This run uses the IHP SG13G2 PDK with a modified .lib file. The gates' delay, capacitance and power values were changed, so the results differ from those of the original IHP SG13G2. The other PDK files (.lef, .gds, wire RC) are unchanged.

$ cat src/rtl/hspi_receiver_pkg.sv
// hspi_receiver_pkg
//   Shared definitions for the HSPI receive endpoint: FSM state encoding,
//   header field layout, CRC-32 constants and small helper functions.
package hspi_receiver_pkg;

  typedef enum logic [2:0] {
    ST_IDLE    = 3'd0,
    ST_GRANT   = 3'd1,
    ST_PAYLOAD = 3'd2,
    ST_CRC     = 3'd3,
    ST_DONE    = 3'd4
  } state_t;

  // Header word layout: [31:30] sync, [29:26] sequence, [25:0] reserved (zero)
  localparam logic [1:0]  HDR_SYNC     = 2'b11;
  localparam int          HDR_SYNC_HI  = 31;
  localparam int          HDR_SYNC_LO  = 30;
  localparam int          HDR_SEQ_HI   = 29;
  localparam int          HDR_SEQ_LO   = 26;
  localparam int          HDR_RSVD_HI  = 25;

  localparam logic [31:0] CRC_POLY     = 32'h04C1_1DB7;
  localparam logic [31:0] CRC_INIT     = 32'hFFFF_FFFF;

  function automatic logic [31:0] bit_rev32(input logic [31:0] d);
    logic [31:0] r;
    for (int i = 0; i < 32; i++) r[i] = d[31-i];
    return r;
  endfunction

  function automatic logic [15:0] sat_inc16(input logic [15:0] v);
    return (v == 16'hFFFF) ? v : v + 16'd1;
  endfunction

endpackage

$ cat src/rtl/hspi_receiver_crc32.sv
// crc32_32b
//   Combinational 32-bit-parallel CRC-32 update (MSB-first, non-reflected).
//   Any bit reflection or final inversion is left to the caller.
// Ports:
//   i_crc  - current CRC register
//   i_data - 32-bit data word, i_data[31] is shifted in first
//   o_crc  - CRC register after absorbing i_data
module crc32_32b
  import hspi_receiver_pkg::*;
#(
  parameter logic [31:0] POLY = CRC_POLY
) (
  input  logic [31:0] i_crc,
  input  logic [31:0] i_data,
  output logic [31:0] o_crc
);

  logic [31:0] w_crc;

  always_comb begin
    w_crc = i_crc;
    for (int i = 31; i >= 0; i--) begin
      if (w_crc[31] ^ i_data[i]) w_crc = {w_crc[30:0], 1'b0} ^ POLY;
      else                       w_crc = {w_crc[30:0], 1'b0};
    end
    o_crc = w_crc;
  end

endmodule

$ cat src/rtl/hspi_receiver.sv
// hspi_receiver
//   Receive endpoint of the 32-bit HSPI link. Accepts header + PAYLOAD_LEN
//   payload words + CRC-32 word, forwards payload to a downstream FIFO,
//   checks header, sequence number and CRC, and reports per-packet status.
// Ports:
//   sys_clk, sys_rst            - clock, synchronous active-high reset
//   hrreq / hrrdy               - transmitter request / receiver grant
//   hrvld, hrd                  - link word strobe and data
//   hspi_cts                    - clear-to-send (active low), registered fifo_afull
//   fifo_afull, fifo_full       - downstream FIFO status
//   fifo_wr_en, fifo_wr_data    - downstream FIFO write port
//   pkt_done + pkt_crc_ok/pkt_seq_ok/pkt_abort - end-of-packet pulse and flags
//   rx_seq                      - sequence number of the last good header
//   pkt_cnt, err_cnt            - saturating good/bad packet counters
//   ovf                         - sticky payload-drop flag
module hspi_receiver
  import hspi_receiver_pkg::*;
#(
  parameter int PAYLOAD_LEN = 4,
  parameter int REQ_TIMEOUT = 25_000_000
) (
  input  logic        sys_clk,
  input  logic        sys_rst,
  input  logic        hrreq,
  output logic        hrrdy,
  input  logic        hrvld,
  input  logic [31:0] hrd,
  output logic        hspi_cts,
  input  logic        fifo_afull,
  input  logic        fifo_full,
  output logic        fifo_wr_en,
  output logic [31:0] fifo_wr_data,
  output logic        pkt_done,
  output logic        pkt_crc_ok,
  output logic        pkt_seq_ok,
  output logic        pkt_abort,
  output logic [3:0]  rx_seq,
  output logic [15:0] pkt_cnt,
  output logic [15:0] err_cnt,
  output logic        ovf
);

  localparam int CNT_W = $clog2(PAYLOAD_LEN + 1);
  localparam int TO_W  = $clog2(REQ_TIMEOUT + 1);

  state_t            r_state, w_next;
  logic [CNT_W-1:0]  r_word_cnt;
  logic [TO_W-1:0]   r_to_cnt;
  logic [31:0]       r_crc;
  logic              r_seq_known;
  logic              r_seq_ok;

  logic              w_hdr_acc, w_pay_acc, w_crc_acc, w_abort;
  logic              w_hdr_ok, w_seq_match, w_timeout, w_last_word, w_crc_match;
  logic [31:0]       w_crc_nxt, w_crc_final;

  crc32_32b #(.POLY(CRC_POLY)) u_crc (
    .i_crc  (r_crc),
    .i_data (bit_rev32(hrd)),
    .o_crc  (w_crc_nxt)
  );

  assign w_crc_final = ~bit_rev32(r_crc);
  assign w_crc_match = (hrd == w_crc_final);
  assign w_hdr_ok    = (hrd[HDR_SYNC_HI:HDR_SYNC_LO] == HDR_SYNC) &&
                       (hrd[HDR_RSVD_HI:0] == '0);
  // First header after reset has no reference, so it always matches
  assign w_seq_match = !r_seq_known ||
                       (hrd[HDR_SEQ_HI:HDR_SEQ_LO] == rx_seq + 4'd1);
  // This cycle would be the REQ_TIMEOUT-th consecutive cycle without a word
  assign w_timeout   = !hrvld && (r_to_cnt == TO_W'(REQ_TIMEOUT - 1));
  assign w_last_word = (r_word_cnt == CNT_W'(PAYLOAD_LEN - 1));

  always_comb begin
    w_next    = r_state;
    w_hdr_acc = 1'b0;
    w_pay_acc = 1'b0;
    w_crc_acc = 1'b0;
    w_abort   = 1'b0;
    case (r_state)
      ST_IDLE: begin
        if (hrreq) w_next = ST_GRANT;
      end
      ST_GRANT: begin
        if (!hrreq) begin
          w_abort = 1'b1;
          w_next  = ST_DONE;
        end else if (hrvld) begin
          if (w_hdr_ok) begin
            w_hdr_acc = 1'b1;
            w_next    = ST_PAYLOAD;
          end else begin
            w_abort = 1'b1;
            w_next  = ST_DONE;
          end
        end else if (w_timeout) begin
          w_abort = 1'b1;
          w_next  = ST_DONE;
        end
      end
      ST_PAYLOAD: begin
        if (!hrreq) begin
          w_abort = 1'b1;
          w_next  = ST_DONE;
        end else if (hrvld) begin
          w_pay_acc = 1'b1;
          if (w_last_word) w_next = ST_CRC;
        end else if (w_timeout) begin
          w_abort = 1'b1;
          w_next  = ST_DONE;
        end
      end
      ST_CRC: begin
        if (!hrreq) begin
          w_abort = 1'b1;
          w_next  = ST_DONE;
        end else if (hrvld) begin
          w_crc_acc = 1'b1;
          w_next    = ST_DONE;
        end else if (w_timeout) begin
          w_abort = 1'b1;
          w_next  = ST_DONE;
        end
      end
      ST_DONE: begin
        if (!hrreq) w_next = ST_IDLE;
      end
      default: w_next = ST_IDLE;
    endcase
  end

  always_ff @(posedge sys_clk) begin
    if (sys_rst) begin
      r_state      <= ST_IDLE;
      r_word_cnt   <= '0;
      r_to_cnt     <= '0;
      r_crc        <= CRC_INIT;
      r_seq_known  <= 1'b0;
      r_seq_ok     <= 1'b0;
      hrrdy        <= 1'b0;
      hspi_cts     <= 1'b1;
      fifo_wr_en   <= 1'b0;
      fifo_wr_data <= '0;
      pkt_done     <= 1'b0;
      pkt_crc_ok   <= 1'b0;
      pkt_seq_ok   <= 1'b0;
      pkt_abort    <= 1'b0;
      rx_seq       <= '0;
      pkt_cnt      <= '0;
      err_cnt      <= '0;
      ovf          <= 1'b0;
    end else begin
      r_state    <= w_next;
      hspi_cts   <= fifo_afull;
      hrrdy      <= (w_next == ST_GRANT) || (w_next == ST_PAYLOAD) ||
                    (w_next == ST_CRC);
      fifo_wr_en <= 1'b0;
      pkt_done   <= 1'b0;
      pkt_crc_ok <= 1'b0;
      pkt_seq_ok <= 1'b0;
      pkt_abort  <= 1'b0;

      // Idle-cycle count only runs while a packet is in flight
      if (((r_state == ST_GRANT) || (r_state == ST_PAYLOAD) ||
           (r_state == ST_CRC)) && !hrvld)
        r_to_cnt <= r_to_cnt + TO_W'(1);
      else
        r_to_cnt <= '0;

      if (r_state == ST_IDLE) begin
        r_word_cnt <= '0;
        r_crc      <= CRC_INIT;
        r_seq_ok   <= 1'b0;
      end

      if (w_hdr_acc) begin
        r_crc       <= w_crc_nxt;
        rx_seq      <= hrd[HDR_SEQ_HI:HDR_SEQ_LO];
        r_seq_known <= 1'b1;
        r_seq_ok    <= w_seq_match;
      end

      if (w_pay_acc) begin
        r_crc      <= w_crc_nxt;
        r_word_cnt <= r_word_cnt + CNT_W'(1);
        if (fifo_full) begin
          ovf <= 1'b1;
        end else begin
          fifo_wr_en   <= 1'b1;
          fifo_wr_data <= hrd;
        end
      end

      if (w_crc_acc || w_abort) begin
        pkt_done   <= 1'b1;
        pkt_crc_ok <= w_crc_acc && w_crc_match;
        pkt_seq_ok <= r_seq_ok;
        pkt_abort  <= w_abort;
        if (w_crc_acc && w_crc_match && r_seq_ok) pkt_cnt <= sat_inc16(pkt_cnt);
        else                                      err_cnt <= sat_inc16(err_cnt);
      end
    end
  end

endmodule
$ cat config.mk
export PLATFORM = ihp-sg13g2
export DESIGN_NAME = hspi_receiver
export DESIGN_NICKNAME = d
export VERILOG_FILES = /design/src/rtl/hspi_receiver_pkg.sv /design/src/rtl/hspi_receiver_crc32.sv /design/src/rtl/hspi_receiver.sv
export SDC_FILE = /design/constraint.sdc
export NUM_CORES = 1
export LEC_CHECK = 0
export BUFFER_PORTS_ARGS = -buffer_cell sg13g2_buf_1
export CAP_MARGIN = 10
export CORE_UTILIZATION = 60
export DETAILED_ROUTE_END_ITERATION = 12
export LIB_FILES = /design/modified/sg13g2_stdcell_typ_1p20V_25C.lib
export PLACE_DENSITY = 0.93
export SLEW_MARGIN = 25
export SYNTH_ARGS = -nofsm -noshare
export SYNTH_HDL_FRONTEND = slang
export SYNTH_HIERARCHICAL = 1
export SYNTH_SLANG_ARGS = --single-unit
$ cat constraint.sdc
create_clock -name sys_clk -period 2.5 [get_ports sys_clk]
set_input_delay 0.625 -clock sys_clk [delete_from_list [all_inputs] [get_ports sys_clk]]
set_output_delay 0.625 -clock sys_clk [all_outputs]
set_load 0.03 [all_outputs]
$ cat ihp-sg13g2_excerpts/config.mk
# From ihp-sg13g2/config.mk (excerpt)
# A value set with ?= is a default, which the design's own settings replace.
export DONT_USE_CELLS += \
sg13g2_lgcp_1 \
sg13g2_sighold \
sg13g2_slgcp_1 \
sg13g2_dfrbp_2
export IO_PLACER_V ?= Metal2
export IO_PLACER_H ?= Metal3
export CORE_MARGIN ?= 17.5
export PLACE_DENSITY ?= 0.65
export MIN_ROUTING_LAYER    ?= Metal2
export MAX_ROUTING_LAYER    ?= Metal5
$ cat ihp-sg13g2_excerpts/tech.lef
# From ihp-sg13g2/lef/sg13g2_tech.lef (excerpt)
LAYER Metal1
  TYPE ROUTING ;
  DIRECTION HORIZONTAL ;
  PITCH 0.42 ;
  WIDTH 0.16 ;
END Metal1
LAYER Metal2
  TYPE ROUTING ;
  DIRECTION VERTICAL ;
  PITCH 0.48 ;
  WIDTH 0.20 ;
END Metal2
LAYER Metal3
  TYPE ROUTING ;
  DIRECTION HORIZONTAL ;
  PITCH 0.42 ;
  WIDTH 0.20 ;
END Metal3
LAYER Metal4
  TYPE ROUTING ;
  DIRECTION VERTICAL ;
  PITCH 0.48 ;
  WIDTH 0.20 ;
END Metal4
LAYER Metal5
  TYPE ROUTING ;
  DIRECTION HORIZONTAL ;
  PITCH 0.42 ;
  WIDTH 0.20 ;
END Metal5
# From ihp-sg13g2/lef/sg13g2_stdcell.lef (excerpt)
SITE CoreSite
  CLASS CORE ;
  SIZE 0.48 BY 3.78 ;
END CoreSite
$ cat ihp-sg13g2_excerpts/setRC.tcl
# From ihp-sg13g2/setRC.tcl (excerpt)
# Resistance in kohm and capacitance in pF, per um of wire. Final timing uses extracted values instead.
set_layer_rc -layer Metal2 -resistance 2.53519E-03 -capacitance 1.69121E-04
set_layer_rc -layer Metal3 -resistance 1.54329E-03 -capacitance 1.82832E-04
set_layer_rc -layer Metal4 -resistance 6.31424E-04 -capacitance 1.66454E-04
set_layer_rc -layer Metal5 -resistance 6.84051E-04 -capacitance 8.57431E-05
set_wire_rc -signal -resistance 2.07259E-03 -capacitance 1.73072E-04
set_wire_rc -clock -resistance 2.48603E-03 -capacitance 1.44812E-04
$ cat ihp-sg13g2_excerpts/modified/cells.lib
/* modified .lib: these are not the original PDK's values */
/* An excerpt, not the whole library; the values are the modified ones that the flow read. Cells:
   for some kinds of gate, the type with the most instances after synthesis of the first run. Some
   cells of the worst setup path after layout of the first run are included. Delay tables are given
   for some arcs of that path, cut to the rows and columns near its slews and loads. Where several
   tables fit an arc's edges, the slowest sets its delay; tables that set no delay on this path are
   left out. Further tables are examples, with their first few index points only. Other cells,
   attributes and tables are omitted. */
/* /design/modified/sg13g2_stdcell_typ_1p20V_25C.lib (modified) */
library (sg13g2_stdcell_typ_1p20V_25C) {
  delay_model : table_lookup;
  capacitive_load_unit (1,pf);
  leakage_power_unit : "1pW";
  time_unit : "1ns";
  voltage_unit : "1V";
  nom_voltage : 1.2;
  power_lut_template (POWER_7x7ds1) {
    variable_1 : input_transition_time;
    variable_2 : total_output_net_capacitance;
  }
  lu_table_template (TIMING_DELAY_7x7ds1) {
    variable_1 : input_net_transition;
    variable_2 : total_output_net_capacitance;
  }
  power_lut_template (passive_POWER_7x1ds1) {
    variable_1 : input_transition_time;
  }
  cell (sg13g2_a21oi_1) {
    area : 9.072;
    cell_leakage_power : 306.798;
    pin (Y) {
      direction : "output";
      function : "!((A1*A2)+B1)";
      timing () {
        related_pin : "A1";
        timing_sense : negative_unate;
        timing_type : combinational;
        cell_rise (TIMING_DELAY_7x7ds1) {
          index_1 ("0.0186, 0.0966, 0.174");
          index_2 ("0.001, 0.0234, 0.039");
          values ( \
            "0.0450338, 0.171555, 0.257987", \
            "0.0697419, 0.202716, 0.289554", \
            "0.0832671, 0.228914, 0.316858" \
          );
        }
      }
    }
    pin (A1) {
      direction : "input";
      capacitance : 0.00373726;
      rise_capacitance : 0.00370254;
      fall_capacitance : 0.00377198;
    }
    pin (A2) {
      direction : "input";
      capacitance : 0.00378137;
      rise_capacitance : 0.00383882;
      fall_capacitance : 0.00372392;
    }
    pin (B1) {
      direction : "input";
      capacitance : 0.00356908;
      rise_capacitance : 0.00365651;
      fall_capacitance : 0.00348166;
    }
  }
  cell (sg13g2_and2_1) {
    area : 9.072;
    cell_leakage_power : 357.786;
    pin (X) {
      direction : "output";
      function : "(A*B)";
      timing () {
        related_pin : "A";
        timing_sense : positive_unate;
        timing_type : combinational;
        cell_rise (TIMING_DELAY_7x7ds1) {
          index_1 ("0.0186, 0.0966");
          index_2 ("0.001, 0.0234");
          values ( \
            "0.053701, 0.109416", \
            "0.0797746, 0.136278" \
          );
        }
      }
    }
    pin (A) {
      direction : "input";
      capacitance : 0.00279682;
      rise_capacitance : 0.00279881;
      fall_capacitance : 0.00279481;
    }
    pin (B) {
      direction : "input";
      capacitance : 0.00278973;
      rise_capacitance : 0.00284845;
      fall_capacitance : 0.00273101;
    }
  }
  cell (sg13g2_buf_1) {
    area : 7.2576;
    cell_leakage_power : 253.729;
    pin (X) {
      direction : "output";
      function : "A";
      timing () {
        related_pin : "A";
        timing_sense : positive_unate;
        timing_type : combinational;
        cell_rise (TIMING_DELAY_7x7ds1) {
          index_1 ("0.0186, 0.0966, 0.174");
          index_2 ("0.001, 0.0234, 0.039, 0.0648");
          values ( \
            "0.0477129, 0.110702, 0.152535, 0.221586", \
            "0.0796553, 0.143259, 0.18516, 0.254102", \
            "0.0996365, 0.163948, 0.205769, 0.274828" \
          );
        }
      }
    }
    pin (A) {
      direction : "input";
      capacitance : 0.00298767;
      rise_capacitance : 0.0030264;
      fall_capacitance : 0.00294895;
    }
  }
  cell (sg13g2_dfrbpq_1) {
    area : 48.9888;
    cell_leakage_power : 760.669;
    pin (Q) {
      direction : "output";
      function : "IQ";
      timing () {
        related_pin : "CLK";
        timing_sense : non_unate;
        timing_type : rising_edge;
        cell_rise (TIMING_DELAY_7x7ds1) {
          index_1 ("0.0186, 0.0966, 0.174");
          index_2 ("0.001, 0.0234, 0.039");
          values ( \
            "0.121923, 0.172814, 0.2066", \
            "0.151229, 0.202568, 0.236445", \
            "0.171251, 0.222495, 0.256363" \
          );
        }
      }
    }
    pin (CLK) {
      direction : "input";
      capacitance : 0.00368367;
      rise_capacitance : 0.00394924;
      fall_capacitance : 0.00337385;
      internal_power () {
        rise_power (passive_POWER_7x1ds1) {
          index_1 ("0.0186, 0.0966");
          values ( \
            "0.0162388, 0.0156709" \
          );
        }
      }
    }
    pin (D) {
      direction : "input";
      capacitance : 0.00188809;
      rise_capacitance : 0.00187467;
      fall_capacitance : 0.00190153;
    }
    pin (RESET_B) {
      direction : "input";
      capacitance : 0.00676526;
      rise_capacitance : 0.00677846;
      fall_capacitance : 0.00675425;
    }
    ff (IQ,IQN) {
      clear : "RESET_B'";
      clocked_on : "CLK";
      next_state : "D";
    }
  }
  cell (sg13g2_inv_1) {
    area : 5.4432;
    cell_leakage_power : 145.537;
    pin (Y) {
      direction : "output";
      function : "!(A)";
      timing () {
        related_pin : "A";
        timing_sense : negative_unate;
        timing_type : combinational;
        cell_rise (TIMING_DELAY_7x7ds1) {
          index_1 ("0.0186, 0.0966");
          index_2 ("0.001, 0.0234");
          values ( \
            "0.0121332, 0.0500892", \
            "0.0235017, 0.0751536" \
          );
        }
      }
    }
    pin (A) {
      direction : "input";
      capacitance : 0.0028101;
      rise_capacitance : 0.00286082;
      fall_capacitance : 0.0027594;
    }
  }
  cell (sg13g2_mux2_1) {
    area : 18.144;
    cell_leakage_power : 379.362;
    pin (X) {
      direction : "output";
      function : "(!S*A0)+(S*A1)";
      timing () {
        related_pin : "A0";
        timing_sense : positive_unate;
        timing_type : combinational;
        cell_rise (TIMING_DELAY_7x7ds1) {
          index_1 ("0.0186, 0.0966, 0.174");
          index_2 ("0.001, 0.0234");
          values ( \
            "0.0466575, 0.0883638", \
            "0.0676308, 0.109534", \
            "0.081903, 0.124333" \
          );
        }
      }
    }
    pin (A0) {
      direction : "input";
      capacitance : 0.00328105;
      rise_capacitance : 0.00333115;
      fall_capacitance : 0.00323093;
    }
    pin (A1) {
      direction : "input";
      capacitance : 0.00340384;
      rise_capacitance : 0.00345374;
      fall_capacitance : 0.00335394;
    }
    pin (S) {
      direction : "input";
      capacitance : 0.00595937;
      rise_capacitance : 0.00601398;
      fall_capacitance : 0.00590476;
    }
  }
  cell (sg13g2_nand2_1) {
    area : 7.2576;
    cell_leakage_power : 232.362;
    pin (Y) {
      direction : "output";
      function : "!(A*B)";
      timing () {
        related_pin : "A";
        timing_sense : negative_unate;
        timing_type : combinational;
        cell_rise (TIMING_DELAY_7x7ds1) {
          index_1 ("0.0186, 0.0966");
          index_2 ("0.001, 0.0234, 0.039");
          values ( \
            "0.0218093, 0.0833859, 0.124892", \
            "0.0419574, 0.124332, 0.167319" \
          );
        }
      }
      internal_power () {
        related_pin : "B";
        rise_power (POWER_7x7ds1) {
          index_1 ("0.0186, 0.0966, 0.174");
          index_2 ("0.001, 0.0234, 0.039");
          values ( \
            "0.00214833, 0.00231082, 0.00228364", \
            "0.00198032, 0.00216089, 0.00216662", \
            "0.00210844, 0.00209298, 0.00213385" \
          );
        }
      }
    }
    pin (A) {
      direction : "input";
      capacitance : 0.00398258;
      rise_capacitance : 0.00404014;
      fall_capacitance : 0.00392502;
    }
    pin (B) {
      direction : "input";
      capacitance : 0.00410981;
      rise_capacitance : 0.00427252;
      fall_capacitance : 0.00394708;
    }
  }
  cell (sg13g2_nor2_1) {
    area : 7.2576;
    cell_leakage_power : 114.434;
    pin (Y) {
      direction : "output";
      function : "!(A+B)";
    }
    pin (A) {
      direction : "input";
      capacitance : 0.00380085;
      rise_capacitance : 0.00376523;
      fall_capacitance : 0.00383647;
    }
    pin (B) {
      direction : "input";
      capacitance : 0.00364882;
      rise_capacitance : 0.00374096;
      fall_capacitance : 0.00355668;
    }
  }
  cell (sg13g2_nor2b_1) {
    area : 9.072;
    pin (Y) {
      direction : "output";
      function : "!(A+!B_N)";
      timing () {
        related_pin : "A";
        timing_sense : negative_unate;
        timing_type : combinational;
        cell_fall (TIMING_DELAY_7x7ds1) {
          index_1 ("0.0186, 0.0966");
          index_2 ("0.001, 0.0234");
          values ( \
            "0.0166173, 0.0560215", \
            "0.0327402, 0.0910389" \
          );
        }
      }
    }
    pin (A) {
      direction : "input";
      capacitance : 0.00365435;
      rise_capacitance : 0.00374673;
      fall_capacitance : 0.00356198;
    }
    pin (B_N) {
      direction : "input";
      capacitance : 0.00283241;
      rise_capacitance : 0.00287016;
      fall_capacitance : 0.00279467;
    }
  }
  cell (sg13g2_o21ai_1) {
    area : 9.072;
    cell_leakage_power : 163.366;
    pin (Y) {
      direction : "output";
      function : "!((A1+A2)*B1)";
      timing () {
        related_pin : "A1";
        timing_sense : negative_unate;
        timing_type : combinational;
        cell_rise (TIMING_DELAY_7x7ds1) {
          index_1 ("0.0186, 0.0966");
          index_2 ("0.001, 0.0234");
          values ( \
            "0.0401049, 0.134176", \
            "0.057209, 0.153619" \
          );
        }
      }
    }
    pin (A1) {
      direction : "input";
      capacitance : 0.00404586;
      rise_capacitance : 0.00415702;
      fall_capacitance : 0.0039347;
    }
    pin (A2) {
      direction : "input";
      capacitance : 0.00400872;
      rise_capacitance : 0.00423305;
      fall_capacitance : 0.00378439;
    }
    pin (B1) {
      direction : "input";
      capacitance : 0.00385156;
      rise_capacitance : 0.00395954;
      fall_capacitance : 0.00374357;
    }
  }
  cell (sg13g2_or2_1) {
    area : 9.072;
    cell_leakage_power : 240.131;
    pin (X) {
      direction : "output";
      function : "(A+B)";
      timing () {
        related_pin : "A";
        timing_sense : positive_unate;
        timing_type : combinational;
        cell_rise (TIMING_DELAY_7x7ds1) {
          index_1 ("0.0186, 0.0966");
          index_2 ("0.001, 0.0234");
          values ( \
            "0.047348, 0.102766", \
            "0.0785655, 0.134424" \
          );
        }
      }
    }
    pin (A) {
      direction : "input";
      capacitance : 0.0033575;
      rise_capacitance : 0.00334465;
      fall_capacitance : 0.00337034;
    }
    pin (B) {
      direction : "input";
      capacitance : 0.00312408;
      rise_capacitance : 0.00319459;
      fall_capacitance : 0.00305357;
    }
  }
  cell (sg13g2_tiehi) {
    area : 7.2576;
    cell_leakage_power : 153.875;
    pin (L_HI) {
      direction : "output";
      function : "1";
    }
  }
  cell (sg13g2_xnor2_1) {
    area : 14.5152;
    cell_leakage_power : 410.958;
    pin (Y) {
      direction : "output";
      function : "!(A^B)";
      timing () {
        related_pin : "A";
        timing_sense : positive_unate;
        timing_type : combinational;
        when : "B";
        cell_rise (TIMING_DELAY_7x7ds1) {
          index_1 ("0.0186, 0.0966, 0.174, 0.3294, 0.6408");
          index_2 ("0.001, 0.0234, 0.039");
          values ( \
            "0.0386501, 0.0746786, 0.0976059", \
            "0.0550723, 0.0916227, 0.114663", \
            "0.0663056, 0.103445, 0.126574", \
            "0.0825417, 0.120854, 0.143995", \
            "0.104976, 0.147032, 0.170067" \
          );
        }
      }
      timing () {
        related_pin : "A";
        timing_sense : non_unate;
        timing_type : combinational;
        cell_rise (TIMING_DELAY_7x7ds1) {
          index_1 ("0.0186, 0.0966, 0.174, 0.3294, 0.6408");
          index_2 ("0.001, 0.0234, 0.039");
          values ( \
            "0.0288299, 0.0987999, 0.146464", \
            "0.043427, 0.115849, 0.163706", \
            "0.052495, 0.130575, 0.178845", \
            "0.0645964, 0.156621, 0.207992", \
            "0.0798572, 0.198481, 0.257866" \
          );
        }
      }
      internal_power () {
        related_pin : "B";
        rise_power (POWER_7x7ds1) {
          index_1 ("0.0186, 0.0966, 0.174");
          index_2 ("0.001, 0.0234, 0.039");
          values ( \
            "0.0070001, 0.00697101, 0.00681219", \
            "0.00670337, 0.00684211, 0.00680839", \
            "0.00670828, 0.00685437, 0.00680598" \
          );
        }
      }
    }
    pin (A) {
      direction : "input";
      capacitance : 0.00674615;
      rise_capacitance : 0.00678598;
      fall_capacitance : 0.00670632;
    }
    pin (B) {
      direction : "input";
      capacitance : 0.00610597;
      rise_capacitance : 0.00613153;
      fall_capacitance : 0.00608041;
    }
  }
  cell (sg13g2_xor2_1) {
    area : 14.5152;
    pin (X) {
      direction : "output";
      function : "(A^B)";
      timing () {
        related_pin : "A";
        timing_sense : positive_unate;
        timing_type : combinational;
        when : "!B";
        cell_rise (TIMING_DELAY_7x7ds1) {
          index_1 ("0.174, 0.3294, 0.6408");
          index_2 ("0.039, 0.0648");
          values ( \
            "0.189, 0.26811", \
            "0.207953, 0.286966", \
            "0.236563, 0.315316" \
          );
        }
      }
      timing () {
        related_pin : "B";
        timing_sense : positive_unate;
        timing_type : combinational;
        when : "!A";
        cell_rise (TIMING_DELAY_7x7ds1) {
          index_1 ("0.0186, 0.0966, 0.174");
          index_2 ("0.001, 0.0234, 0.039");
          values ( \
            "0.0396752, 0.107774, 0.154875", \
            "0.0562733, 0.125523, 0.173023", \
            "0.067558, 0.136848, 0.184342" \
          );
        }
      }
    }
    pin (A) {
      direction : "input";
      capacitance : 0.00689432;
      rise_capacitance : 0.00697638;
      fall_capacitance : 0.00681226;
    }
    pin (B) {
      direction : "input";
      capacitance : 0.00616273;
      rise_capacitance : 0.00626012;
      fall_capacitance : 0.00606534;
    }
  }
}
The following results are with the modified .lib, not the original.
# After elaboration in Yosys (flattened, before gate mapping)
# Index checks and enable logic that the tools add are counted.
totals:
  word_cells: 203
  register_bits: 141
op_classes:
  n_reduce_logical: 26
  mux: 68
  n_eq_ne: 14
  bitwise: 72
  addsub: 5
op_table:
  columns: ["cell", "n"]
  rows:
  - ["two-way mux 27 bit", 32]
  - ["NOT 14 bit", 32]
  - ["two-way mux 32 bit", 3]
  - ["two-way mux 3 bit", 13]
  - ["adder 16 x 1 -> 16 bit (second input constant)", 2]
  - ["equality test 16 bit (second input constant)", 2]
  - ["equality test 32 bit", 1]
  - ["NOT 32 bit", 1]
  - ["bitwise XOR 1 bit", 32]
  - ["zero test 26 bit", 1]
  - ["adder 25 x 1 -> 25 bit (second input constant)", 1]
  - ["equality test 25 bit (second input constant)", 1]
  - ["two-way mux 1 bit", 18]
  - ["equality test 3 x 2 -> 1 bit (second input constant)", 5]
  - ["one-hot mux 3 bit (5 select lines)", 1]
  - ["OR reduction 2 bit", 4]
  - ["NOT 1 bit", 7]
  - ["equality test 3 x 1 -> 1 bit (second input constant)", 2]
  - ["logical OR 1 bit", 6]
  - ["AND reduction 3 bit", 2]
  - ["logical AND 1 bit", 5]
  - ["adder 4 x 1 -> 4 bit (second input constant)", 1]
  - ["equality test 4 bit", 1]
  - ["AND reduction 2 bit", 2]
  - ["8 further kinds", 10]

# Longest topological paths before layout
# Gate-level depths: netlist of the first run.
logic_depth:
  ltp_word: 66
  ltp_mapped: 14

# Cells and area by module
# The synthesis of the first run kept the hierarchy.
by_module_without_submodules:
  columns: ["module", "area_each_um2", "seq_area_each_um2", "cells_each", "n_inst"]
  rows:
  - ["hspi_receiver", 13990.8, 6907.4, 849, 1]
  - ["crc32_32b", 4220.3, 0.0, 292, 1]

# Worst setup path after synthesis of the first run
# Ideal clock, no wire load.
synth_path:
  kind: "input to register"
  start: "input hrd[2]"
  end: "register r_crc[6]"
  stages: 12
  t_arrival_ns: 1.960
  setup_time_ns: 0.094
  t_required_ns: 2.406
  path_slack_ns: 0.446
  path_cell_list: "xnor2_1 -> xor2_1 -> xnor2_1 -> xnor2_1 -> xnor2_1 -> xnor2_1 -> xnor2_1 -> xnor2_1 -> xnor2_1 -> xnor2_1 -> nor2b_1 -> o21ai_1"
synth_via:
  elab_chain_len: 39
  elab_cells_between_ends: 77
  classes_between: "mux (35); bitwise (39); reduce/logical (3)"
synth_rtl:
  columns: ["element", "line", "text"]
  rows:
  - ["from (decl)", "hspi_receiver.sv:27", "input logic [31:0] hrd,"]
  - ["bitwise XOR 1 bit (*)", "hspi_receiver_crc32.sv:23", "if (w_crc[31] ^ i_data[i]) w_crc = {w_crc[30:0], 1'b0} ^ POLY;"]
  - ["two-way mux 27 bit (*)", "hspi_receiver_crc32.sv:23", null]
  - ["two-way mux 27 bit or NOT 14 bit (tied branches)", null, null]
  - ["NOT 14 bit (no source line) or two-way mux 27 bit (tied branches)", null, null]
  - ["two-way mux 27 bit", "hspi_receiver_crc32.sv:23", null]
  - ["NOT 14 bit (no source line)", null, null]
  - ["two-way mux 27 bit", "hspi_receiver_crc32.sv:23", null]
  - ["NOT 14 bit (no source line) or two-way mux 27 bit (tied branches)", null, null]
  - ["[... 23 more ...]", null, null]
  - ["two-way mux 27 bit", "hspi_receiver_crc32.sv:23", null]
  - ["NOT 14 bit (no source line) or bitwise XOR 1 bit (tied branches)", null, null]
  - ["two-way mux 27 bit", "hspi_receiver_crc32.sv:23", null]
  - ["NOT 14 bit (no source line) or bitwise XOR 1 bit (tied branches)", null, null]
  - ["two-way mux 27 bit (*) (2 in series)", "hspi_receiver_crc32.sv:23", null]
  - ["via w_crc_nxt[6]", "hspi_receiver.sv:55", "logic [31:0] w_crc_nxt, w_crc_final;"]
  - ["two-way mux 32 bit", "hspi_receiver.sv:176", "if (w_hdr_acc) begin"]
  - ["two-way mux 32 bit (*)", "hspi_receiver.sv:183", "if (w_pay_acc) begin"]
  - ["to (signal assigned)", "hspi_receiver.sv:177", "r_crc <= w_crc_nxt;"]
  - ["to (signal assigned)", "hspi_receiver.sv:184", "r_crc <= w_crc_nxt;"]
  - ["to (decl)", "hspi_receiver.sv:49", "logic [31:0] r_crc;"]
# Mark *: on every way through the listed nets, which the timed path passes. The rest lies on a longest branch.
# A chain may end at the register's enable or synchronous reset.

# Worst setup path after layout of the first run
layout_path:
  start: "input hrd[2]"
  end: "register r_crc[19]"
layout_via:
  elab_chain_len: 41
  elab_cells_between_ends: 72
  classes_between: "mux (36); bitwise (33); reduce/logical (3)"
layout_rtl:
  columns: ["element", "line"]
  rows:
  - ["bitwise XOR 1 bit (*)", "hspi_receiver_crc32.sv:23"]
  - ["two-way mux 27 bit (*)", "hspi_receiver_crc32.sv:23"]
  - ["NOT 14 bit (no source line)", null]
  - ["two-way mux 27 bit (3 in series)", "hspi_receiver_crc32.sv:23"]
  - ["NOT 14 bit (no source line)", null]
  - ["two-way mux 27 bit", "hspi_receiver_crc32.sv:23"]
  - ["bitwise XOR 1 bit", "hspi_receiver_crc32.sv:23"]
  - ["two-way mux 27 bit", "hspi_receiver_crc32.sv:23"]
  - ["[... 18 more ...]", null]
  - ["two-way mux 27 bit", "hspi_receiver_crc32.sv:23"]
  - ["NOT 14 bit (no source line)", null]
  - ["two-way mux 27 bit (4 in series)", "hspi_receiver_crc32.sv:23"]
  - ["NOT 14 bit (no source line)", null]
  - ["two-way mux 27 bit (*) (4 in series)", "hspi_receiver_crc32.sv:23"]
  - ["via w_crc_nxt[19]", "hspi_receiver.sv:55"]
  - ["two-way mux 32 bit", "hspi_receiver.sv:176"]
  - ["two-way mux 32 bit (*)", "hspi_receiver.sv:183"]
# Marks and branches as above.

# Use of the excerpt's cells after synthesis of the first run
synth_cells_by_type:
  columns: ["cell_type", "n", "area_um2"]
  rows:
  - ["xnor2_1", 274, 3977.2]
  - ["dfrbpq_1", 141, 6907.4]
  - ["nand2_1", 106, 769.3]
  - ["nor2_1", 76, 551.6]
  - ["xor2_1", 70, 1016.1]
  - ["nor2b_1", 57, 517.1]
  - ["a21oi_1", 54, 489.9]
  - ["o21ai_1", 38, 344.7]
  - ["mux2_1", 28, 508.0]
  - ["buf_1", 26, 188.7]
  - ["inv_1", 26, 141.5]
  - ["or2_1", 16, 145.2]
  - ["and2_1", 12, 108.9]
  - ["tiehi", 1, 7.3]
  - ["types not in the excerpt (22)", 216, 2538.3]
  - ["total", 1141, 18211.1]

# Slew, load and delay along the final worst setup path of the first run
# Loads are pin plus wire capacitance. Wire resistance can move a delay away from a plain table lookup.
layout_path_start:
  kind: "input to register"
  port_arrival_ns: 0.6250
layout_arcs:
  columns: ["cell_type", "pins", "edges", "wire_delay_in_ns", "in_slew_ns", "fanout", "output_load_pF", "arc_delay_ns"]
  rows:
  - ["buf_1", "A to X", "rise to rise", 0.0000, 0.0001, 4, 0.0252, 0.1077]
  - ["xnor2_1", "B to Y", "rise to rise", 0.0002, 0.1044, 5, 0.0398, 0.1666]
  - ["xor2_1", "A to X", "rise to rise", 0.0003, 0.1840, 6, 0.0583, 0.2482]
  - ["xnor2_1", "A to Y", "rise to rise", 0.0021, 0.2645, 4, 0.0370, 0.1889]
  - ["xnor2_1", "A to Y", "rise to rise", 0.0004, 0.1788, 2, 0.0148, 0.1012]
  - ["buf_1", "A to X", "rise to rise", 0.0001, 0.0872, 4, 0.0336, 0.1664]
  - ["xnor2_1", "A to Y", "rise to rise", 0.0005, 0.1370, 1, 0.0134, 0.0898]
  - ["xnor2_1", "A to Y", "rise to rise", 0.0003, 0.0754, 4, 0.0352, 0.1472]
  - ["xnor2_1", "B to Y", "rise to rise", 0.0006, 0.1643, 3, 0.0275, 0.1429]
  - ["xor2_1", "B to X", "rise to rise", 0.0003, 0.1352, 2, 0.0159, 0.1080]
  - ["xnor2_1", "A to Y", "rise to rise", 0.0001, 0.0861, 1, 0.0080, 0.0641]
  - ["xnor2_1", "A to Y", "rise to rise", 0.0001, 0.0509, 1, 0.0058, 0.0532]
  - ["nor2b_1", "A to Y", "rise to fall", 0.0001, 0.0431, 1, 0.0050, 0.0298]
  - ["o21ai_1", "A1 to Y", "fall to rise", 0.0000, 0.0232, 1, 0.0050, 0.0580]
layout_capture:
  t_arrival_ns: 2.3022
  t_required_ns: 2.8040
  path_slack_ns: 0.5018

The following results are with the modified .lib, not the original.
==> impl_summary.txt, run 1 <==
----------------------------------------------------
[Clocking]
  Clock input transition at the sequential cells of the worst setup and hold paths ... 0.03 ns
  H-Tree Level Count ... 5
  Count of hold-fix buffers inserted at cts ... 0
  Root Buffer ... sg13g2_buf_8
  Number of buffers created by CTS ... 49
  CTS tree ... built
  Sinks on Clock Net ... 141
  Post-CTS setup buffer count ... 0
  Clock latency of the later-clocked register in the worst-skew pair ... 0.40 ns
  CTS max path bufs ... 3
  Number of gates given a new drive strength after cts ... 0

[Yosys]
  Most instantiated library cell after synthesis ... sg13g2_xnor2_1
  Avg Inst Size Synth ... 16.0 um2
  Commonest cells post-synth ... sg13g2_xnor2_1 (274), sg13g2_dfrbpq_1 (141), sg13g2_nand2_1 (106), sg13g2_nor2_1 (76), sg13g2_xor2_1 (70)
  Share of the synthesized area in the top cell type ... 37.9%
  YS warnings ... 4
  Flip-flop and latch count after synthesis ... 141
  Flip-flop cell with the highest count after synthesis ... sg13g2_dfrbpq_1
  Area of the mapped netlist ... around 0.018 mm2
  Post-Syn Instances ... about 1100
  Top cells by area, synth ... sg13g2_dfrbpq_1 (38%), sg13g2_xnor2_1 (22%), sg13g2_xor2_1 (5.6%)
  Number of distinct library cells after synthesis ... 36
  Fraction of the yosys area taken by sequential cells ... between 30% and 40%
  Cell accounting for the most synthesized area ... sg13g2_dfrbpq_1

[Layout]
  Filler Cell Count ... 1256
  Number of nets in the layout ... roughly 1500
  Count of placed standard cells in the final layout, fillers left out ... between 1000 and 1500
  Final antenna diode count ... 0
  Syn-to-layout area delta ... 18.3%
  Fraction of layout cells with a size suffix above 1 ... around 5.2%

[Power]
  Net Sw Frac ... 33.5%
  PnR Total Power ... around 0.015 W
  Maximum ir drop on the vdd rail ... 0.0160 V
  Psw ... 0.00509 W
  Power Dens Cells ... 705 mW/mm2
  Static Leak ... 1530 nW
  Fraction of power consumed by the clock network ... 27.5%
  Part of the power in combinational logic ... between 40% and 50%
  Internal cell power ... 0.0101 W
  Flop pwr share ... 28.9%

[Critical path]
  Category of the most critical setup path ... input port to flip-flop
  CP startpoint kind ... input port
  Critical path endpoint category ... flip-flop
  Worst-path fanout max ... 6
  Worst Path Arrival ... 2.30 ns
  Req. time, crit path ... between 2 and 3 ns

[Outcome]
  Violated checks ... fanout limit
  Run status ... complete, but fails checks

[Global route]
  Number of global-route vias before repair ... 8872
  Global routing's busiest layer ... Metal2
  Metal3 Track Usage GR ... between 10% and 20%
  First-pass GRT wire length ... 64500 um
  Initial antenna violation count ... 0
  Global Route Metal4 Usage ... 1.84%
  GRT Metal2 Usage ... 33.2%
  Largest net degree at the start of global routing ... 17
  Overflow left after global routing ... 0
  Combined global-route utilization of all metal layers ... 12.8%

[STA]
  Highest Clock Rate ... 0.500 GHz
  Unrepaired setup endpoints after global routing ... false
  Final count of hold timing violations ... 0
  Final sum of negative setup slack ... 0 ns
  Pins Over Slew Limit ... 0
  Pins over their fanout limit ... 1
  Worst hold margin ... 0.234 ns
  Tightest slew margin relative to the limit ... between 80% and 90%
  Worst Setup Slack, final ... 0.502 ns
  Setup violations, final ... 0
  Tcrit/Tclk final ... 79.9%
  Minimum clock period after layout ... 2.00 ns
  Fin Clk Skew ... between 0.01 and 0.015 ns
  Transition time of the tightest slew-check pin ... 0.452 ns

[Place]
  Routability cong. ... 0.617
  Post-placement worst setup slack ... roughly 0.15 ns
  Count of input and output buffers ... 113
  Instance count after placement with tap cells included ... 1418
  HPWL after DPL ... 33200 um

[Route]
  Drt first pass iters ... 4
  Average detailed-routed wire length per instance ... between 20 and 30 um
  DRC violation total after the first TritonRoute iteration ... 763
  Vias ... about 9000
  DRC violation count after routing ... 0
  Count of antenna-violating nets left after detailed routing ... 0
  Sum of routed wire length over all layers ... 42700 um
  Via-to-Cell Ratio ... about 6.3

[Floorplan]
  Height of the die ... between 200 and 250 um
  Starting density of the core ... 61.6%
  Ports placed on the boundary ... about 110
  Core box area ... 0.0296 mm2
  TAP cells ... 0
  Horizontal die dimension ... 209 um
  Num rows ... between 40 and 50
  Overall die area ... 0.0438 mm2

[Run]
  Max-cap viol count ... 0

[Worst hold path]
  Worst Hold Class ... flip-flop to flip-flop

----------------------------------------------------
==> layout by cell type, fill, tap and decap left out, types with 17 or more instances in the layout <==
cell type and n:
sg13g2_mux2_1 28, sg13g2_nand2_1 106, sg13g2_nor2_1 76, sg13g2_nor2b_1 57
sg13g2_buf_1 191, sg13g2_xnor2_1 274, sg13g2_xor2_1 70, sg13g2_tiehi 141
sg13g2_o21ai_1 38, sg13g2_nand4_1 32, sg13g2_a21oi_1 54, sg13g2_nor3_1 58
sg13g2_inv_1 26, sg13g2_nand3_1 25, sg13g2_dfrbpq_1 141, sg13g2_buf_8 33
sg13g2_nor4_1 17
==> critical path, stage by stage <==
cell	delay, ns
sg13g2_buf_1	0.11
sg13g2_xnor2_1	0.17
sg13g2_xor2_1	0.25
sg13g2_xnor2_1	0.19
sg13g2_xnor2_1	0.10
sg13g2_buf_1	0.17
sg13g2_xnor2_1	0.09
sg13g2_xnor2_1	0.15
sg13g2_xnor2_1	0.14
sg13g2_xor2_1	0.11
sg13g2_xnor2_1	0.06
sg13g2_xnor2_1	0.05
sg13g2_nor2b_1	0.03
sg13g2_o21ai_1	0.06
==> area by class of cell <==
cell class,instances,area [um2],area share (%)
multi-input combinational,916,10400,48.4
sequential,141,6910,32.1
clock buffer,62,1620,7.53
timing repair buffer,194,1410,6.56
tie,141,1020,4.75
inverter,26,142,0.657
==> worst paths after layout <==
path,from,to,slack (ns),cells after the start
hold reg to reg,r_to_cnt[14]$_SDFF_PP0_,r_to_cnt[14]$_SDFF_PP0_,0.23,2
setup / recovery,hrd[2],r_crc[19]$_SDFFE_PP1P_,0.50,14
setup reg to reg,r_crc[29]$_SDFFE_PP1P_,r_crc[19]$_SDFFE_PP1P_,0.64,13
hold / removal,r_to_cnt[14]$_SDFF_PP0_,r_to_cnt[14]$_SDFF_PP0_,0.23,2
==> flip-flops by register name, indices dropped and copies added (netlist names), 3 cells and up <==
signal,flops
r_state,3
r_word_cnt,3
rx_seq,4
pkt_cnt,16
r_crc,32
fifo_wr_data,32
err_cnt,16
r_to_cnt,25
==> power by group through the flow <==
stage	Sequential [W]	Clock [W]	Combinational (W)
floorplan	0.00443	0	0.00512
detailed placement	0.00443	0	0.00643
global route	0.00439	0.00431	0.00702
global placement	0.00443	0	0.00631
CTS	0.00439	0.00419	0.00651
finish	0.00439	0.00418	0.00662
==> metal layers <==
layer	wire length, um	vias to the layer above
Metal1	-	4413
Metal2	21100	4263
Metal3	17200	567
Metal4	4230	15
Metal5	114	-
==> kinds of logic after synthesis <==
group / count (synthesis) / synth area share [%]
buf+inv: 83 / 4.76
mux: 28 / 2.79
simple gates: 446 / 22.0
other cells: 1 / 0.0399
compound gates: 98 / 5.02
flops: 141 / 37.9
xor+xnor: 344 / 27.4
==> stage by stage <==
step / utilization (%) / area, um2
finish: 72.9 / 21500
global route: 72.9 / 21500
CTS: 72.9 / 21500
detailed placement: 67.4 / 19900
global placement: 67.4 / 19900
floorplan: - / 19200
No activity file was read; power rests on OpenSTA's default activity.
==> run 2, diff against run 1 <==
==> constraint.sdc (replaced) <==
create_clock -name sys_clk -period 2 [get_ports sys_clk]
set_input_delay 0.5 -clock sys_clk [delete_from_list [all_inputs] [get_ports sys_clk]]
set_output_delay 0.5 -clock sys_clk [all_outputs]
set_load 0.03 [all_outputs]
The following results are with the modified .lib, not the original.
==> run 2 against run 1 <==
  * The run still ends with fanout limit unresolved
  * Die area is the same
  * Via count grew 1.3%
  * Sequential cell count is the same
  * First-iteration DRC count shrank 18%
  * Cell area grew 2.7%
  * Highest routed layer unchanged
  * Power grew 32%
  * Critical path type unchanged
  * Worst setup slack lost 0.34 ns
  * Largest cell class unchanged
==> impl_summary.txt, run 2 (synthesis gave the netlist of run 1 again) <==
----------------------------------------------------
[Clocking]
  Sinks on Clock Net ... 141 (unchanged)
  Clock latency of the later-clocked register in the worst-skew pair ... 0.40 ns (about the same)
  Root Buffer ... sg13g2_buf_8
  H-Tree Level Count ... 5 (unchanged)
  Clock input transition at the sequential cells of the worst setup and hold paths ... 0.03 ns (about the same)
  Count of hold-fix buffers inserted at cts ... 0 (unchanged)
  Post-CTS setup buffer count ... 0 (unchanged)
  Number of gates given a new drive strength after cts ... 0 (unchanged)
  CTS tree ... built
  Number of buffers created by CTS ... 49 (unchanged)
  CTS max path bufs ... 3 (unchanged)

[Layout]
  Final antenna diode count ... 0 (unchanged)
  Final Instance Area ... 0.0221 mm2 (+2.7%)
  Largest registers ... fifo_wr_data x32, r_crc x32, r_to_cnt x25
  Most frequent cells in the layout ... sg13g2_xnor2_1 (274), sg13g2_buf_1 (230), sg13g2_dfrbpq_1 (141), sg13g2_tiehi (141), sg13g2_nand2_1 (106)
  Number of nets in the layout ... 1568 (+4.0%)
  Syn-to-layout area delta ... 21.5%
  Commonest non-fill, non-tap cell in the layout ... sg13g2_xnor2_1
  Fraction of layout cells with a size suffix above 1 ... 6.42% (+1.2 points)

[STA]
  Fin Clk Skew ... 0.0107 ns (-0.000804 ns)
  Final count of hold timing violations ... 0 (unchanged)
  Transition time of the tightest slew-check pin ... 0.396 ns (-0.0558 ns)
  Worst Setup Slack, final ... 0.158 ns (-0.344 ns)
  Tightest slew margin relative to the limit ... 84.2% (+2.2 points)
  Tcrit/Tclk final ... 92.1%
  Pins Over Slew Limit ... 0 (unchanged)
  Setup violations, final ... 0 (unchanged)
  Minimum clock period after layout ... 1.84 ns
  Unrepaired setup endpoints after global routing ... false
  Pins over their fanout limit ... 1 (unchanged)
  Highest Clock Rate ... roughly 0.54 GHz

[Floorplan]
  Overall die area ... 0.0438 mm2 (unchanged)
  Height of the die ... 209 um (unchanged)
  Horizontal die dimension ... 209 um (unchanged)
  Starting density of the core ... 61.6% (unchanged)
  TAP cells ... 0 (unchanged)
  Core box area ... 0.0296 mm2 (unchanged)
  Ports placed on the boundary ... 114 (unchanged)
  Num rows ... 45 (unchanged)

[Critical path]
  Delay of the slowest cell on the worst path ... 0.18 ns (-0.07 ns)
  Worst Path Arrival ... 2.14 ns (-0.16 ns)
  Critical path endpoint category ... flip-flop
  Worst path most repeated cell ... sg13g2_xnor2_1
  Category of the most critical setup path ... input port to flip-flop
  Critical-path cell list ... buf_1 > xnor2_1 > xor2_1 > xnor2_1 > xor2_1 > xnor2_1 > xnor2_1 > xnor2_1 > buf_1 > xnor2_1 > xnor2_1 > xor2_1 > nor2b_1 > o21ai_1
  Crit path max-delay cell type ... sg13g2_buf_1
  Reg2Reg Depth ... 13 (unchanged)
  CP startpoint kind ... input port
  Req. time, crit path ... 2.30 ns (-0.50 ns)
  Total stage count of the critical path ... 14 (unchanged)
  Worst-path fanout max ... 5 (-1)
  Worst setup slack for register-to-register paths ... 0.27 ns (-0.37 ns)
  Crit path max-delay family ... XOR/XNOR gates
  Critical path buffers and inverters ... 2 (unchanged)

[Power]
  Power Dens Cells ... 906 mW/mm2 (+28%)
  Maximum ir drop on the vdd rail ... 0.0210 V (+31%)
  Static Leak ... 1450 nW (-4.8%)

[Global route]
  Number of global-route vias before repair ... 8983 (+1.3%)
  Overflow left after global routing ... 0 (unchanged)
  First-pass GRT wire length ... 64500 um (about the same)
  Combined global-route utilization of all metal layers ... 12.9% (+0.040 points)
  Initial antenna violation count ... 0 (unchanged)
  Largest net degree at the start of global routing ... 17 (unchanged)

[Outcome]
  Run status ... complete, but fails checks
  Violated checks ... fanout limit

[Route]
  DRC violation total after the first TritonRoute iteration ... 625 (-18%)
  Drt first pass iters ... 5 (+1)
  Via-to-Cell Ratio ... 6.09 (-2.7%)
  Sum of routed wire length over all layers ... 42800 um (+0.37%)
  DRC violation count after routing ... 0 (unchanged)
  Average detailed-routed wire length per instance ... 27.8 um (-3.6%)
  Count of antenna-violating nets left after detailed routing ... 0 (unchanged)
  Vias ... 9379 (+1.3%)

[Worst hold path]
  Worst hold path depth ... 2 (unchanged)
  Worst Hold Class ... flip-flop to flip-flop

[Place]
  Area after detailed placement ... 0.0205 mm2 (+2.9%)
  HPWL after DPL ... 33600 um (+1.4%)
  Post-placement worst setup slack ... -0.144 ns (-0.299 ns)
  Count of input and output buffers ... 113 (unchanged)
  Routability cong. ... 0.582 (-5.6%)

[Run]
  Max-cap viol count ... 0 (unchanged)

----------------------------------------------------
-- run 2: changes by cell type in the layout (fill, tap and decap cells not counted) --
cell          delta
sg13g2_buf_1    +39
sg13g2_buf_2    +13
sg13g2_buf_4     +3
sg13g2_buf_8     +6
-- run 2: stage by stage --
| stage | hold WS, ns | power [W] | utilization [%] | std cells | setup TNS, ns |
|---|---|---|---|---|---|
| 2_1_floorplan | 0.214 | 0.0119 | - | 1281 | 0 |
| 3_3_place_gp | 0.222 | 0.0144 | 69.4 | 1479 | -0.285 |
| 3_5_place_dp | 0.224 | 0.0147 | 69.4 | 1479 | -1.38 |
| 4_1_cts | 0.225 | 0.0199 | 74.8 | 1541 | 0 |
| 5_1_grt | 0.224 | 0.0208 | 74.8 | 1541 | 0 |
| 6_report | 0.231 | 0.0200 | 74.8 | 1541 | 0 |
-- run 2: report_power, final --
part           switching, W  internal, W
Combinational       0.00553      0.00380
Sequential       0.00000416      0.00549
Clock               0.00128      0.00394
Total               0.00682       0.0132
-- run 2: path summary, 6_finish.rpt --
| check | startpoint | end |
|---|---|---|
| setup / recovery | hrd[4] | r_crc[26]$_SDFFE_PP1P_ |
| hold / removal | r_seq_known$_SDFFE_PP0P_ | r_seq_known$_SDFFE_PP0P_ |
| setup reg to reg | r_crc[30]$_SDFFE_PP1P_ | r_crc[26]$_SDFFE_PP1P_ |
| hold reg to reg | r_seq_known$_SDFFE_PP0P_ | r_seq_known$_SDFFE_PP0P_ |
-- run 2: worst min-delay path, stage by stage, from the launching register on --
cell and delay [ns]:
sg13g2_dfrbpq_1 0.14, sg13g2_inv_1 0.02, sg13g2_a21oi_1 0.04
-- run 2: cell type report --
| class | count | area [um2] |
|---|---|---|
| Multi-Input combinational cell | 916 | 10400 |
| Timing Repair Buffer | 255 | 2000 |
| Clock buffer | 62 | 1620 |
| Fill cell | 1235 | 7430 |
| Sequential cell | 141 | 6910 |
| Tie cell | 141 | 1020 |
| Inverter | 26 | 142 |
-- run 2: per-layer routing --
layer   global-route usage, %  wire [um]  vias up
Metal4                   1.53       4130        4
Metal2                   33.8      21600     4305
Metal3                   18.1      17000      529
Metal5                      0         38        -
Metal1                      -          -     4541
==> run 3, diff against run 2 <==
--- a/config.mk
+++ b/config.mk
@@ -7,6 +7,7 @@
 export LEC_CHECK = 0
 export BUFFER_PORTS_ARGS = -buffer_cell sg13g2_buf_1
 export CAP_MARGIN = 10
+export CORE_ASPECT_RATIO = 1.75
 export CORE_UTILIZATION = 60
 export DETAILED_ROUTE_END_ITERATION = 12
 export LIB_FILES = /design/modified/sg13g2_stdcell_typ_1p20V_25C.lib
The following results are with the modified .lib, not the original.
==> run 3 against run 2 <==
  * The flow still finishes with violations (fanout limit)
  * Power hardly changed
  * Critical path depth is 1 lower
  * Sequential cell count stayed put
  * Clock skew is 0.0011 ns lower
  * Via count is 7.4% higher
  * Core utilization is 0.45 points lower
  * Global-route usage is 1.7 points higher
  * Critical endpoint is now r_crc[16]$_SDFFE_PP1P_
==> impl_summary.txt, run 3 (synthesis gave the netlist of run 1 again) <==
----------------------------------------------------
[Outcome]
  Run status ... complete, but fails checks
  Violated checks ... fanout limit

[Critical path]
  CP startpoint kind ... input port
  Req. time, crit path ... 2.30 ns (about the same)
  End of the worst register-to-register path ... r_crc[16]$_SDFFE_PP1P_
  Reg2Reg Depth ... 12 (-1)
  Worst setup slack for register-to-register paths ... 0.23 ns (-0.04 ns)
  Category of the most critical setup path ... input port to flip-flop
  Worst flop-to-flop path startpoint ... r_crc[28]$_SDFFE_PP1P_
  Worst Path Arrival ... 2.09 ns (-0.05 ns)
  Worst-path fanout max ... 5 (unchanged)
  Critical path endpoint ... r_crc[16]$_SDFFE_PP1P_
  Critical path endpoint category ... flip-flop
  Beginning of the critical path ... hrd[3]

[Clocking]
  Root Buffer ... sg13g2_buf_8
  Number of buffers created by CTS ... 49 (unchanged)
  Sinks on Clock Net ... 141 (unchanged)
  CTS max path bufs ... 3 (unchanged)
  Number of gates given a new drive strength after cts ... 0 (unchanged)
  Clock input transition at the sequential cells of the worst setup and hold paths ... 0.03 ns (about the same)
  CTS tree ... built
  Count of hold-fix buffers inserted at cts ... 0 (unchanged)
  Clock latency of the later-clocked register in the worst-skew pair ... 0.40 ns (about the same)
  Post-CTS setup buffer count ... 0 (unchanged)
  H-Tree Level Count ... 5 (unchanged)

[Route]
  Vias ... 10100 (+7.4%)
  Sum of routed wire length over all layers ... 47500 um (+11%)
  DRC violation count after routing ... 0 (unchanged)
  Average detailed-routed wire length per instance ... 30.7 um (+11%)
  Count of antenna-violating nets left after detailed routing ... 0 (unchanged)
  Top metal layer carrying routed signals ... Metal5
  Length of routed Metal3 wiring ... 15400 um (-9.7%)
  Routed length on Metal4 ... 8720 um (+110%)
  Sum of routed wire segments on Metal2 ... 23400 um (+8.2%)
  Drt first pass iters ... 5 (unchanged)
  DRC violation total after the first TritonRoute iteration ... 980 (+57%)
  Via-to-Cell Ratio ... 6.51 (+6.9%)

[STA]
  Final count of hold timing violations ... 0 (unchanged)
  Setup violations, final ... 0 (unchanged)
  Highest Clock Rate ... 0.559 GHz (+3.0%)
  Unrepaired setup endpoints after global routing ... false
  Tightest slew margin relative to the limit ... 77.9% (-6.3 points)
  Minimum clock period after layout ... 1.79 ns (-0.0537 ns)
  Pins Over Slew Limit ... 0 (unchanged)
  Fin Clk Skew ... 0.00954 ns (-0.00114 ns)
  Pins over their fanout limit ... 1 (unchanged)
  Transition time of the tightest slew-check pin ... 0.553 ns (+0.157 ns)
  Tcrit/Tclk final ... 89.4% (-2.7 points)

[Layout]
  Filler Cell Count ... 1165 (-5.7%)
  Most frequent cells in the layout ... sg13g2_xnor2_1 (274), sg13g2_buf_1 (239), sg13g2_dfrbpq_1 (141), sg13g2_tiehi (141), sg13g2_nand2_1 (106)
  Layout Utilization ... 74.4% (-0.45 points)
  Commonest non-fill, non-tap cell in the layout ... sg13g2_xnor2_1
  Count of placed standard cells in the final layout, fillers left out ... 1548 (+0.45%)
  Fraction of layout cells with a size suffix above 1 ... 6.27% (-0.16 points)
  Syn-to-layout area delta ... 21.4% (about the same)
  Largest registers ... fifo_wr_data x32, r_crc x32, r_to_cnt x25
  Final antenna diode count ... 0 (unchanged)
  Final Instance Area ... 0.0221 mm2 (about the same)
  Number of nets in the layout ... 1575 (+0.45%)

[Place]
  Instance count after placement with tap cells included ... 1486 (+0.47%)
  Count of input and output buffers ... 113 (unchanged)
  HPWL after DPL ... 36300 um (+7.9%)
  Routability cong. ... 0.601 (+3.2%)
  Area after detailed placement ... 0.0205 mm2 (about the same)

[Power]
  Maximum ir drop on the vdd rail ... 0.0189 V (-10%)
  Static Leak ... 1530 nW (+5.0%)
  Power Dens Cells ... 906 mW/mm2 (about the same)

[Global route]
  First-pass GRT wire length ... 70500 um (+9.3%)
  Combined global-route utilization of all metal layers ... 14.5% (+1.7 points)
  Initial antenna violation count ... 0 (unchanged)
  Number of global-route vias before repair ... 9262 (+3.1%)
  Largest net degree at the start of global routing ... 17 (unchanged)
  Overflow left after global routing ... 0 (unchanged)

[Floorplan]
  Height of the die ... 265 um (+27%)
  Overall die area ... 0.0443 mm2 (+1.1%)
  Horizontal die dimension ... 167 um (-20%)
  Core box area ... 0.0297 mm2 (+0.55%)
  Num rows ... 60 (+33%)
  Ports placed on the boundary ... 114 (unchanged)
  Starting density of the core ... 61.3% (-0.34 points)
  TAP cells ... 0 (unchanged)

[Run]
  Max-cap viol count ... 0 (unchanged)

[Worst hold path]
  Hold Startpoint ... ovf$_SDFFE_PP0P_
  Worst Hold Class ... flip-flop to flip-flop

----------------------------------------------------
[run 3: how the worst min path moves through the flow]
stage | to | slack (ns) | cells after the start
finish | ovf$_SDFFE_PP0P_ | 0.23 | 2
global route | hspi_cts$_SDFF_PP1_ | 0.23 | 2
CTS | r_to_cnt[21]$_SDFF_PP0_ | 0.23 | 2
detailed placement | r_to_cnt[21]$_SDFF_PP0_ | 0.23 | 2
global placement | r_seq_known$_SDFFE_PP0P_ | 0.22 | 2
floorplan | r_seq_known$_SDFFE_PP0P_ | 0.21 | 2
[run 3: final cells by class]
| type | instances | area (um2) | share of cell area [%] |
|---|---|---|---|
| tie cells | 141 | 1020 | 4.63 |
| inverters | 26 | 142 | 0.640 |
| flip-flops and latches | 141 | 6910 | 31.2 |
| multi-input cells | 916 | 10400 | 47.2 |
| clock buffers | 62 | 1620 | 7.34 |
| repair buffers | 262 | 1990 | 8.99 |
[run 3: where the power goes]
| part | switching, W | internal [W] |
|---|---|---|
| combinational | 0.00554 | 0.00373 |
| sequential | 0.00000443 | 0.00549 |
| clock | 0.00134 | 0.00394 |
| total | 0.00689 | 0.0131 |
[run 3: metrics by stage]
stage / setup WS, ns / power (W) / hold slack [ns] / TNS, ns
4_1_cts: 0.281 / 0.0198 / 0.235 / 0
6_report: 0.212 / 0.0200 / 0.234 / 0
3_5_place_dp: -0.114 / 0.0144 / 0.227 / -1.83
5_1_grt: 0.173 / 0.0206 / 0.232 / 0
2_1_floorplan: 0.0707 / 0.0119 / 0.214 / 0
3_3_place_gp: -0.0304 / 0.0141 / 0.223 / -0.105
[run 3: worst max-delay path, cell delays in order]
cell and delay, ns:
sg13g2_buf_1 0.10, sg13g2_xnor2_1 0.20, sg13g2_xnor2_1 0.18, sg13g2_xnor2_1 0.15, sg13g2_xnor2_1 0.20, sg13g2_xnor2_1 0.12, sg13g2_xnor2_1 0.11, sg13g2_xor2_1 0.16
sg13g2_buf_1 0.16, sg13g2_xnor2_1 0.07, sg13g2_xnor2_1 0.05, sg13g2_nor2b_1 0.03, sg13g2_o21ai_1 0.05
[run 3: per-layer routing]
layer | track usage (%) | up-vias
Metal5 | 0 | -
Metal4 | 6.31 | 13
Metal3 | 15.6 | 873
Metal2 | 40.4 | 4635
Metal1 | - | 4552
